===== src/rtl/uart_pkg.sv =====
// Shared UART constants and types for the receive path.
package uart_pkg;

  localparam int unsigned UART_DATA_WIDTH    = 8;
  localparam int unsigned UART_RX_FIFO_DEPTH = 16;

  typedef logic [7:0] uart_byte_t;

endpackage


===== src/rtl/rx_strobe_edge.sv =====
// Rising-edge detector for a strobe that may arrive as a pulse or a held level.
module rx_strobe_edge (
  input  logic clk,
  input  logic nRst,
  input  logic in,
  output logic rise
);

  logic in_q;

  always_ff @(posedge clk or negedge nRst) begin
    if (!nRst) begin
      in_q <= 1'b0;
    end else begin
      in_q <= in;
    end
  end

  assign rise = in & ~in_q;

endmodule


===== src/rtl/uart_rx_fifo.sv =====
// UART receive FIFO: captures data_ready rising edges into a FWFT circular buffer.
// Optional UART_RX_FIFO_DROP_CNT_EN adds a saturating dropped-byte counter.
module uart_rx_fifo
  import uart_pkg::*;
#(
  parameter  int unsigned DATA_WIDTH = UART_DATA_WIDTH,
  parameter  int unsigned DEPTH      = UART_RX_FIFO_DEPTH,
  localparam int unsigned ADDR_W     = $clog2(DEPTH)
) (
  input  logic                  clk,
  input  logic                  nRst,
  input  logic                  enable,
  input  logic [DATA_WIDTH-1:0] data_in,
  input  logic                  data_ready,
  input  logic                  rd_en,
  input  logic                  clear_overrun,
  output logic [DATA_WIDTH-1:0] rd_data,
  output logic                  rd_valid,
  output logic                  full,
  output logic [ADDR_W:0]       count,
  output logic                  overrun
`ifdef UART_RX_FIFO_DROP_CNT_EN
  ,
  output logic [7:0]            drop_count
`endif
);

  localparam int unsigned       CNT_W    = ADDR_W + 1;
  localparam logic [CNT_W-1:0]  FULL_CNT = CNT_W'(DEPTH);

  logic [DATA_WIDTH-1:0] mem [DEPTH];
  logic [ADDR_W-1:0]     wr_ptr;
  logic [ADDR_W-1:0]     rd_ptr;
  logic                  push_ev;
  logic                  pop_ok;
  logic                  wr_ok;
  logic                  drop;

  rx_strobe_edge u_ready_edge (
    .clk  (clk),
    .nRst (nRst),
    .in   (data_ready),
    .rise (push_ev)
  );

  // A push into a full FIFO still lands when a pop frees the head slot in the same cycle.
  always_comb begin
    full     = (count == FULL_CNT);
    rd_valid = (count != '0);
    pop_ok   = enable && rd_en && rd_valid;
    wr_ok    = enable && push_ev && (!full || pop_ok);
    drop     = enable && push_ev && full && !pop_ok;
    rd_data  = rd_valid ? mem[rd_ptr] : '0;
  end

  always_ff @(posedge clk or negedge nRst) begin
    if (!nRst) begin
      wr_ptr <= '0;
      rd_ptr <= '0;
      count  <= '0;
    end else if (!enable) begin
      wr_ptr <= '0;
      rd_ptr <= '0;
      count  <= '0;
    end else begin
      if (wr_ok) wr_ptr <= wr_ptr + ADDR_W'(1);
      if (pop_ok) rd_ptr <= rd_ptr + ADDR_W'(1);
      case ({wr_ok, pop_ok})
        2'b10:   count <= count + CNT_W'(1);
        2'b01:   count <= count - CNT_W'(1);
        default: count <= count;
      endcase
    end
  end

  // Storage is deliberately left out of reset.
  always_ff @(posedge clk) begin
    if (wr_ok) mem[wr_ptr] <= data_in;
  end

  always_ff @(posedge clk or negedge nRst) begin
    if (!nRst) begin
      overrun <= 1'b0;
    end else if (drop) begin
      overrun <= 1'b1;
    end else if (clear_overrun) begin
      overrun <= 1'b0;
    end
  end

`ifdef UART_RX_FIFO_DROP_CNT_EN
  always_ff @(posedge clk or negedge nRst) begin
    if (!nRst) begin
      drop_count <= '0;
    end else if (drop) begin
      if (clear_overrun) begin
        drop_count <= 8'd1;
      end else if (drop_count != 8'hFF) begin
        drop_count <= drop_count + 8'd1;
      end
    end else if (clear_overrun) begin
      drop_count <= '0;
    end
  end
`endif

endmodule


===== config.mk =====
export PLATFORM = ihp-sg13g2
export DESIGN_NAME = uart_rx_fifo
export DESIGN_NICKNAME = d
export VERILOG_FILES = /design/src/rtl/uart_pkg.sv /design/src/rtl/rx_strobe_edge.sv /design/src/rtl/uart_rx_fifo.sv
export SDC_FILE = /design/constraint.sdc
export NUM_CORES = 1
export LEC_CHECK = 0
export ABC_AREA = 1
export BUFFER_PORTS_ARGS = -buffer_cell sg13g2_buf_2
export CAP_MARGIN = 20
export CORE_ASPECT_RATIO = 1.4
export CORE_MARGIN = 20
export CORE_UTILIZATION = 40
export CTS_CLUSTER_SIZE = 5
export DETAILED_ROUTE_END_ITERATION = 10
export GPL_TIMING_DRIVEN = 0
export SLEW_MARGIN = 20
export SYNTH_ARGS = -nofsm -noshare
export SYNTH_HDL_FRONTEND = slang
export SYNTH_HIERARCHICAL = 1
export SYNTH_SLANG_ARGS = --single-unit
export TNS_END_PERCENT = 100

===== constraint.sdc =====
create_clock -name clk -period 1.1 [get_ports clk]
set_input_delay 0.22 -clock clk [delete_from_list [all_inputs] [get_ports clk]]
set_output_delay 0.22 -clock clk [all_outputs]
set_load 0.05 [all_outputs]

==> results.json, run 1 <==
{
  "core_area_sq_um": 30280,
  "diodes": 0,
  "dp.cells": 969,
  "drt_pass1_iterations": 5,
  "antenna_found_initial": 0,
  "cp.required_ns": 0.88,
  "ys_warn_count": 4,
  "cts_buffer_depth": 3,
  "p_per_area_nw_per_um2": 925.4,
  "drive_above_1_share_pct": 28.77,
  "routed_wl_um": 34190,
  "leakagePower_nw": 895.1,
  "syn_to_final_growth_pct": 52.63,
  "cts_buffers": 49,
  "drtIter0Drc": 530,
  "cp_max_fo": 7,
  "crit_type": "reg -> out",
  "track_usage_pct": 9.751,
  "tap_cells": 0,
  "critPathLaunch": "rd_ptr[0]$_DFFE_PN0P_",
  "clk_latency_ns": 0.37,
  "drv_fanout": 1,
  "clockRootBuffer": "buf_8",
  "grt_pass1_vias": 6631,
  "seq_area_frac_synth_pct": 56.65,
  "grt.overflow.total": 0,
  "worstHoldStart": "enable",
  "hold_violations": 0,
  "end_kind": "output pin",
  "cts.htree.levels": 5,
  "avgSynthCellArea_sq_um": 16.12,
  "die_x_um": 188.6,
  "layout_setup_ws_ns": -0.7648,
  "ioPinCount": 30,
  "crit_arrival_ns": 1.64,
  "hold_path.class": "in -> reg",
  "rsz0062_at_grt": "yes",
  "p_int_mw": 13.51,
  "p_seq_share_pct": 43.3,
  "fin_cells": 1140,
  "synth-seq-cells": 143,
  "hold_ws_ns": 0.03845,
  "num_rows": 54,
  "switching_power_mw": 3.956,
  "die_area_sq_um": 46780,
  "worst_setup_path_start_kind": "flop",
  "switching_share_pct": 22.65,
  "post_dp_cell_area_sq_um": 14470,
  "finalCriticalPeriod_ns": 1.865,
  "ys_types": 24,
  "setup_viol": 146,
  "cap_violations": 0,
  "max_clock_freq_ghz": 0.5363,
  "fillers": 1456,
  "initial_core_util_pct": 40.85,
  "status": "finished with violations",
  "crit_path_frequent_cell": "buf_16",
  "dpl.hpwl_um": 23290,
  "final_cell_area_sq_um": 18880,
  "vias": 6927,
  "postSynthCellCount": 767,
  "grt_max_degree": 17,
  "synthesis.area_sq_um": 12370,
  "p_comb_share_pct": 20.7,
  "min_period_over_period_pct": 169.5,
  "portBuffers": 28,
  "power.share.clock_pct": 36.1,
  "path_cells": "buf_16 > buf_16 > buf_16 > buf_16 > buf_1 > o21ai_1 > nand3_1 > a221oi_1 > buf_4",
  "ir_drop_uv": 14580,
  "slowest_stage": "a221oi_1",
  "wl_per_cell_um": 29.99,
  "violations": "max-fanout violations, negative setup slack",
  "relSlewSlack_pct": 88.18,
  "ant_nets": 0,
  "slew_violations": 0,
  "die_y_um": 248.1,
  "grt_pass1_wl_um": 50400,
  "clock_sinks": 143,
  "cts.clk_slew.worst_paths_ns": 0.03,
  "vias_per_cell": 6.076,
  "place.gp.congestion": 0.4740,
  "max_slew.worst_pin.slew_ns": 0.2964,
  "r2r-start": "count[3]$_DFFE_PN0P_",
  "cts_tree": "done",
  "finClkSkew_ns": 0.005532,
  "nets": 1141,
  "route.detailed.drc": 0,
  "cpPeakStageDelay_ns": 0.26
}
## registers in the layout (all words and copies together), names as in the netlist
| name | cells |
|---|---|
| mem | 128 |
| count | 5 |
| rd_ptr | 4 |
| wr_ptr | 4 |
| overrun | 1 |
| u_ready_edge/in_q | 1 |
## final cells by class
| class | count | area, sq um | share of cell area (%) |
|---|---|---|---|
| inverters | 57 | 344.7 | 1.826 |
| flip-flops and latches | 143 | 7016 | 37.17 |
| plain buffers | 49 | 965.3 | 5.114 |
| repair buffers | 183 | 3248 | 17.21 |
| multi-input cells | 516 | 4786 | 25.36 |
| clock buffers | 49 | 1504 | 7.969 |
| tie cells | 128 | 929.0 | 4.922 |
| clock inverters | 15 | 81.65 | 0.4326 |
## cells in the final DEF, fill, tap and decap left out, types with 8 or more instances in the layout
| master | n |
|---|---|
| a21oi_2 | 10 |
| dfrbpq_1 | 137 |
| o21ai_1 | 161 |
| nand4_1 | 8 |
| buf_16 | 45 |
| nor2_1 | 9 |
| a22oi_1 | 15 |
| tiehi | 128 |
| nand2_2 | 57 |
| a221oi_1 | 10 |
| nor2_2 | 17 |
| nor2b_1 | 9 |
| inv_1 | 61 |
| a21oi_1 | 39 |
| buf_4 | 21 |
| buf_8 | 105 |
| buf_2 | 48 |
| buf_1 | 61 |
| nand3_1 | 39 |
| nand2_1 | 121 |
| inv_2 | 9 |
## power groups by stage
stage               Combinational [mW]  Clock (mW)  Sequential [mW]
CTS                               3.37        6.30             7.55
floorplan                         1.56           0             7.68
detailed placement                2.38           0             7.62
global placement                  2.26           0             7.62
global route                      3.82        6.56             7.58
finish                            3.61        6.30             7.56
## through the flow
stage	setup TNS [ns]	power, mW	util (%)	worst slack [ns]
finish	-40.14	17.47	62.35	-0.7648
floorplan	-21.70	9.236	-	-0.2444
global placement	-41.96	9.885	46.68	-0.5407
CTS	-23.83	17.21	60.41	-0.7607
global route	-56.37	17.95	62.35	-0.8542
detailed placement	-71.01	10.01	47.81	-0.9428
## worst max-delay path: cells and delay by family, from the launching register on
kind	cells	cell delay, ns
buffers and inverters	6	0.58
flip-flops	1	0.20
AND/OR/NAND/NOR	1	0.10
AO/OA/AOI/OAI	2	0.39
## worst paths after layout
kind,endpoint,slack [ns],cells past startpoint
worst max-delay path,rd_data[6],-0.76,9
worst min-delay path,wr_ptr[2]$_DFFE_PN0P_,0.04,3
worst max register to register,mem[11][4]$_DFFE_PP_,-0.33,15
worst min register to register,overrun$_DFFE_PN0P_,0.29,2
max in group asynchronous,count[1]$_DFFE_PN0P_,0.75,2
min in group asynchronous,u_ready_edge/in_q$_DFF_PN0_,0.30,2
## per-layer routing
metal | wire, um | GRT usage, % | vias up
Metal5 | 3 | 0 | -
Metal3 | 12890 | 13.16 | 366
Metal4 | 3215 | 1.173 | 2
Metal2 | 18080 | 26.42 | 3242
Metal1 | - | - | 3317
## synthesized netlist by cell type
cell | instances | area (sq um)
o21ai_1 | 161 | 1461
nand2_1 | 157 | 1139
dfrbpq_1 | 143 | 7005
inv_1 | 52 | 283.0
a21oi_1 | 47 | 426.4
nand3_1 | 39 | 353.8
buf_1 | 26 | 188.7
nand2_2 | 21 | 228.6
a22oi_1 | 15 | 162.7
nor2_1 | 15 | 108.9
buf_2 | 11 | 99.79
buf_4 | 11 | 159.7
nor2_2 | 11 | 119.8
nor2b_1 | 11 | 99.79
a221oi_1 | 10 | 145.2
nand4_1 | 8 | 87.09
nor3_1 | 8 | 72.58
and2_1 | 6 | 54.43
inv_2 | 5 | 36.29
nand2b_1 | 4 | 36.29
a21oi_2 | 2 | 29.03
buf_8 | 2 | 47.17
tiehi | 1 | 7.258
xnor2_1 | 1 | 14.52
## kinds of logic (layout without fill, tap and decap cells)
logic type                after synthesis  count (layout)  share of synthesized area, %
and+or+nand+nor                       280             280                         18.60
xor gates and xnor gates                1               1                        0.1174
DFF                                   143             143                         56.65
buffers and inverters                 107             353                         6.588
AOI/OAI and AO/OA                     235             235                         17.98
other                                   1             128                       0.05869
## what timing repair did
action / CTS / global route
endpoints found under the hold margin: 1 / 0
setup buffers: 100 / 26
hold buffers: 1 / 0
resized for setup: 209 / 68
cloned: 0 / 0
endpoints found under the setup margin: 148 / 152
pin swaps: 32 / 38
No activity file was read; power rests on OpenSTA's default activity.
==> inputs of run 2 (changes only) <==
--- a/config.mk
+++ b/config.mk
@@ -13,7 +13,6 @@
 export CORE_UTILIZATION = 40
 export CTS_CLUSTER_SIZE = 5
 export DETAILED_ROUTE_END_ITERATION = 10
-export GPL_TIMING_DRIVEN = 0
 export SLEW_MARGIN = 20
 export SYNTH_ARGS = -nofsm -noshare
 export SYNTH_HDL_FRONTEND = slang
==> run 2 against run 1 <==
- the flow still finishes with violations (max-fanout violations, negative setup slack)
- cell count increased by 0.18%
- worst hold slack improved by 0.020 ns
- non-clock buffer count increased by 2
- critical path type unchanged
- critical endpoint is now rd_data[7]
- largest cell class unchanged
==> results.json, run 2 (same netlist as run 1, synthesis figures left out) <==
{
  "status": "finished with violations",
  "violations": "max-fanout violations, negative setup slack",
  "cts.clk_slew.worst_paths_ns": 0.02,
  "num_rows": 54,
  "relSlewSlack_pct": 87.66,
  "grt.overflow.total": 0,
  "max_slew.worst_pin.slew_ns": 0.3093,
  "ioPinCount": 30,
  "drive_above_1_share_pct": 26.01,
  "worstHoldEndpoint": "overrun$_DFFE_PN0P_",
  "cap_violations": 0,
  "dp.cells": 1041,
  "ff2ff_path_depth": 13,
  "worstHoldStart": "clear_overrun",
  "diodes": 0,
  "cts.htree.levels": 5,
  "vias_per_cell": 5.567,
  "finalCriticalPeriod_ns": 1.698,
  "drtIter0Drc": 349,
  "cts_tree": "done",
  "antenna_found_initial": 0,
  "final_common_cell": "o21ai_1",
  "syn_to_final_growth_pct": 45.26,
  "rsz0062_at_grt": "yes",
  "leakagePower_nw": 908.3,
  "grt_max_degree": 17,
  "clk_latency_ns": 0.37,
  "r2r_setup_slack_ns": -0.13,
  "crit_arrival_ns": 1.48,
  "vias": 6358,
  "core_area_sq_um": 30280,
  "cp.required_ns": 0.88,
  "r2r-start": "count[0]$_DFFE_PN0P_",
  "grt_pass1_vias": 6092,
  "crit_type": "reg -> out",
  "die_x_um": 188.6,
  "r2r-end": "mem[15][2]$_DFFE_PP_",
  "initial_core_util_pct": 40.85,
  "clockRootBuffer": "buf_8",
  "track_usage_pct": 7.559,
  "cp_max_fo": 8,
  "fin_cells": 1142,
  "route.detailed.drc": 0,
  "final_core_util_pct": 59.34,
  "post_dp_cell_area_sq_um": 14960,
  "ant_nets": 0,
  "nets": 1143,
  "largestRegisters": "mem (128), count (5)",
  "wl_per_cell_um": 23.33,
  "ir_drop_uv": 16680,
  "worst_setup_path_start_kind": "flop",
  "layout_setup_ws_ns": -0.5978,
  "max_clock_freq_ghz": 0.5890,
  "drt_pass1_iterations": 4,
  "tap_cells": 0,
  "min_period_over_period_pct": 154.3,
  "die_area_sq_um": 46780,
  "clock_sinks": 143,
  "setup_viol": 144,
  "hold_violations": 0,
  "fillers": 1564,
  "die_y_um": 248.1,
  "place.gp.congestion": 0.4680,
  "regMostFlops": "mem",
  "mostFrequentLayoutCells": "o21ai_1 (161), dfrbpq_1 (134), tiehi (128)",
  "finClkSkew_ns": 0.006330,
  "p_per_area_nw_per_um2": 946.8,
  "drv_fanout": 1,
  "cts_buffers": 49,
  "end_kind": "output pin",
  "portBuffers": 29,
  "final_cell_area_sq_um": 17960,
  "hold_path.class": "in -> reg",
  "hold_path_depth": 3,
  "largest_reg_flops": 128,
  "dpl.hpwl_um": 19060,
  "cts_buffer_depth": 3,
  "routed_wl_um": 26650,
  "grt_pass1_wl_um": 40590,
  "slew_violations": 0
}
run 2: layer usage:
metal | GRT usage, % | wire (um) | up-vias
Metal4 | 0.1717 | 1144 | 0
Metal3 | 10.72 | 10570 | 168
Metal1 | - | - | 3312
Metal2 | 20.55 | 14930 | 2878
Metal5 | 0 | 0 | -
run 2: how the worst max path moves through the flow:
stage | start | endpoint | slack [ns] | cells after the start
after CTS | rd_ptr[0]$_DFFE_PN0P_ | rd_data[4] | -0.61 | 7
after global routing | rd_ptr[0]$_DFFE_PN0P_ | rd_data[2] | -0.69 | 8
after global placement | rd_ptr[1]$_DFFE_PN0P_ | rd_data[3] | -0.28 | 9
after floorplan | rd_ptr[0]$_DFFE_PN0P_ | rd_data[6] | -0.24 | 7
after detailed placement | rd_ptr[0]$_DFFE_PN0P_ | rd_data[1] | -0.33 | 7
final | rd_ptr[0]$_DFFE_PN0P_ | rd_data[7] | -0.60 | 8
run 2: report_power, final:
part           switching [mW]  internal, mW
Sequential              0.141          7.45
Clock                    1.88          4.35
Combinational            1.65          1.53
Total                    3.68          13.3
run 2: repair_timing:
action | in CTS | in global routing
setup buffers | 16 | 23
gates resized for setup | 50 | 87
endpoints found under the hold margin | 1 | 0
pin swaps | 12 | 31
endpoints found under the setup margin | 143 | 148
hold buffers | 1 | 0
run 2: area by class of cell:
cell class | instances | area (sq um) | area share, %
repair buffers | 234 | 3286 | 18.29
clock inverters | 15 | 81.65 | 0.4545
clock buffers | 49 | 1504 | 8.373
multi-input cells | 516 | 4799 | 26.71
inverters | 57 | 342.9 | 1.909
tie cells | 128 | 929.0 | 5.171
flip-flops and latches | 143 | 7022 | 39.09
run 2: per-stage QoR:
| stage | TNS [ns] | setup WS [ns] | power, mW | hold WS, ns |
|---|---|---|---|---|
| 2_1_floorplan | -21.70 | -0.2444 | 9.236 | 0.2522 |
| 3_3_place_gp | -22.02 | -0.2780 | 10.05 | 0.2767 |
| 3_5_place_dp | -24.60 | -0.3338 | 10.08 | 0.2794 |
| 4_1_cts | -10.96 | -0.6060 | 16.65 | 0.03697 |
| 5_1_grt | -28.44 | -0.6855 | 17.57 | 0.03192 |
| 6_report | -13.73 | -0.5978 | 17.01 | 0.05811 |
run 2: critical path, cell delays in order, from the launching register on:
cell	delay, ns
dfrbpq_2	0.26
buf_8	0.12
buf_8	0.07
a21oi_2	0.04
o21ai_1	0.06
nand3_1	0.11
and2_1	0.09
a221oi_1	0.18
buf_4	0.19
==> inputs of run 3 (changes only) <==
--- a/config.mk
+++ b/config.mk
@@ -18,4 +18,4 @@
 export SYNTH_HDL_FRONTEND = slang
 export SYNTH_HIERARCHICAL = 1
 export SYNTH_SLANG_ARGS = --single-unit
-export TNS_END_PERCENT = 100
+export TNS_END_PERCENT = 30
==> run 3 against run 2 <==
- the run still ends with max-fanout violations, negative setup slack unresolved
- setup slack got worse by 0.017 ns
- critical path depth unchanged
- cell area is 3.5% lower
- clock power is essentially flat
- total power fell by 0.62%
- routed wire length fell by 6.9%
- global-route usage is 0.39 points lower
- critical path type unchanged
==> results.json, run 3 (same netlist as run 1, synthesis figures left out) <==
{
  "ant_nets": 0,
  "cts_buffers": 49,
  "violations": "max-fanout violations, negative setup slack",
  "initial_core_util_pct": 40.85,
  "vias": 6068,
  "die_y_um": 248.1,
  "relSlewSlack_pct": 89.16,
  "max_clock_freq_ghz": 0.5833,
  "drtIter0Drc": 270,
  "hold_violations": 0,
  "die_x_um": 188.6,
  "finClkSkew_ns": 0.007007,
  "clockRootBuffer": "buf_8",
  "wl_metal3_um": 9961,
  "nets": 1103,
  "cp_max_fo": 8,
  "antenna_found_initial": 0,
  "grt_pass1_vias": 6185,
  "drt_pass1_iterations": 4,
  "cts.htree.levels": 5,
  "power.share.clock_pct": 36.8,
  "syn_to_final_growth_pct": 40.18,
  "regMostFlops": "mem",
  "diodes": 0,
  "final_common_cell": "o21ai_1",
  "cts.clk_slew.worst_paths_ns": 0.02,
  "grt_pass1_wl_um": 39250,
  "slew_violations": 0,
  "crit_type": "reg -> out",
  "clock_sinks": 143,
  "die_area_sq_um": 46780,
  "pre_cts_slack_ns": -0.5082,
  "metal2_length_um": 14060,
  "portBuffers": 29,
  "p_seq_share_pct": 44.7,
  "cap_violations": 0,
  "wl_metal4_um": 777,
  "drv_fanout": 1,
  "leakagePower_nw": 930.3,
  "setup_viol": 106,
  "p_comb_share_pct": 18.4,
  "p_per_area_nw_per_um2": 975.0,
  "vias_per_cell": 5.506,
  "hold_ws_ns": 0.04940,
  "fillers": 1646,
  "min_period_over_period_pct": 155.8,
  "largestRegisters": "mem (128), count (5)",
  "routed_wl_um": 24820,
  "top_layer_used": "Metal5",
  "grt.overflow.total": 0,
  "place.gp.congestion": 0.4699,
  "grt_max_degree": 17,
  "track_usage_pct": 7.171,
  "max_slew.worst_pin.slew_ns": 0.2718,
  "ir_drop_uv": 17380,
  "num_rows": 54,
  "end_kind": "output pin",
  "mostFrequentLayoutCells": "o21ai_1 (161), dfrbpq_1 (135), tiehi (128)",
  "drive_above_1_share_pct": 25.05,
  "switching_share_pct": 21.52,
  "worst_setup_path_start_kind": "flop",
  "rsz0062_at_grt": "yes",
  "status": "finished with violations",
  "cts_tree": "done",
  "core_area_sq_um": 30280,
  "route.detailed.drc": 0,
  "cts_buffer_depth": 3,
  "layout_setup_ws_ns": -0.6143,
  "clk_latency_ns": 0.37,
  "finalCriticalPeriod_ns": 1.714,
  "hold_path.class": "in -> async",
  "dpl.hpwl_um": 18370,
  "largest_reg_flops": 128,
  "multi_input_area_sq_um": 4775,
  "layout.area.seq_sq_um": 7020,
  "ioPinCount": 30,
  "wl_per_cell_um": 22.52,
  "tap_cells": 0,
  "switching_power_mw": 3.638,
  "cp.required_ns": 0.88,
  "p_int_mw": 13.26,
  "crit_arrival_ns": 1.49
}
[run 3: changes by cell type in the layout (fill, tap and decap cells not counted), moves of 2 or more]
cell	previous run	this run
buf_1	100	74
buf_16	29	22
buf_2	46	41
buf_8	84	82
nand2_1	116	123
nand2_2	62	55
nor2b_1	10	8
nor2b_2	1	3
[run 3: final timing paths]
| kind | startpoint | endpoint | slack (ns) | cells after the start |
|---|---|---|---|---|
| min | nRst | count[1]$_DFFE_PN0P_ | 0.05 | 1 |
| max | rd_ptr[0]$_DFFE_PN0P_ | rd_data[6] | -0.61 | 8 |
| min in group clk | clear_overrun | overrun$_DFFE_PN0P_ | 0.06 | 3 |
| min reg2reg | mem[1][7]$_DFFE_PP_ | mem[1][7]$_DFFE_PP_ | 0.29 | 2 |
| max reg2reg | count[0]$_DFFE_PN0P_ | count[3]$_DFFE_PN0P_ | -0.16 | 12 |
| max in group asynchronous | nRst | overrun$_DFFE_PN0P_ | 0.81 | 2 |
[run 3: per-layer routing]
layer	vias up	GRT usage (%)
Metal1	3230	-
Metal2	2726	19.14
Metal3	110	10.56
Metal4	2	0
Metal5	-	0
[run 3: layout make-up]
cell class / count / area share (%)
inverter: 57 / 1.957
tie: 128 / 5.358
sequential: 143 / 40.49
timing repair buffer: 194 / 15.50
clock inverter: 15 / 0.4710
multi-input combinational: 516 / 27.55
clock buffer: 49 / 8.676
[run 3: repair_timing]
| action | 4_1_cts | 5_1_grt |
|---|---|---|
| setup buffers | 9 | 4 |
| hold buffers | 1 | 0 |
| pin swaps | 17 | 14 |
| setup endpoints to repair | 144 | 151 |
| gates resized for setup | 70 | 47 |
| hold endpoints to repair | 1 | 0 |
[run 3: metrics by stage]
stage | std cells | cell area [sq um] | util [%] | power, mW | TNS, ns
finish | 1102 | 17340 | 57.26 | 16.90 | -7.270
CTS | 1099 | 17020 | 56.21 | 16.78 | -9.146
global placement | 1024 | 14790 | 48.86 | 9.958 | -22.16
detailed placement | 1025 | 14800 | 48.88 | 9.987 | -23.87
global route | 1102 | 17340 | 57.26 | 17.43 | -20.26
floorplan | 894 | 13770 | - | 9.224 | -21.81
[run 3: power groups by stage]
stage | Combinational [mW] | Clock, mW | Sequential (mW)
3_5_place_dp | 2.38 | 0 | 7.61
5_1_grt | 3.32 | 6.53 | 7.58
2_1_floorplan | 1.55 | 0 | 7.68
3_3_place_gp | 2.36 | 0 | 7.60
4_1_cts | 2.95 | 6.27 | 7.56
6_report | 3.12 | 6.22 | 7.56
[run 3: critical path, stage by stage (launching register included)]
cell	delay (ns)
dfrbpq_2	0.20
buf_8	0.09
buf_16	0.07
buf_16	0.07
buf_16	0.07
o21ai_1	0.11
nand3_1	0.10
a221oi_1	0.21
buf_4	0.19
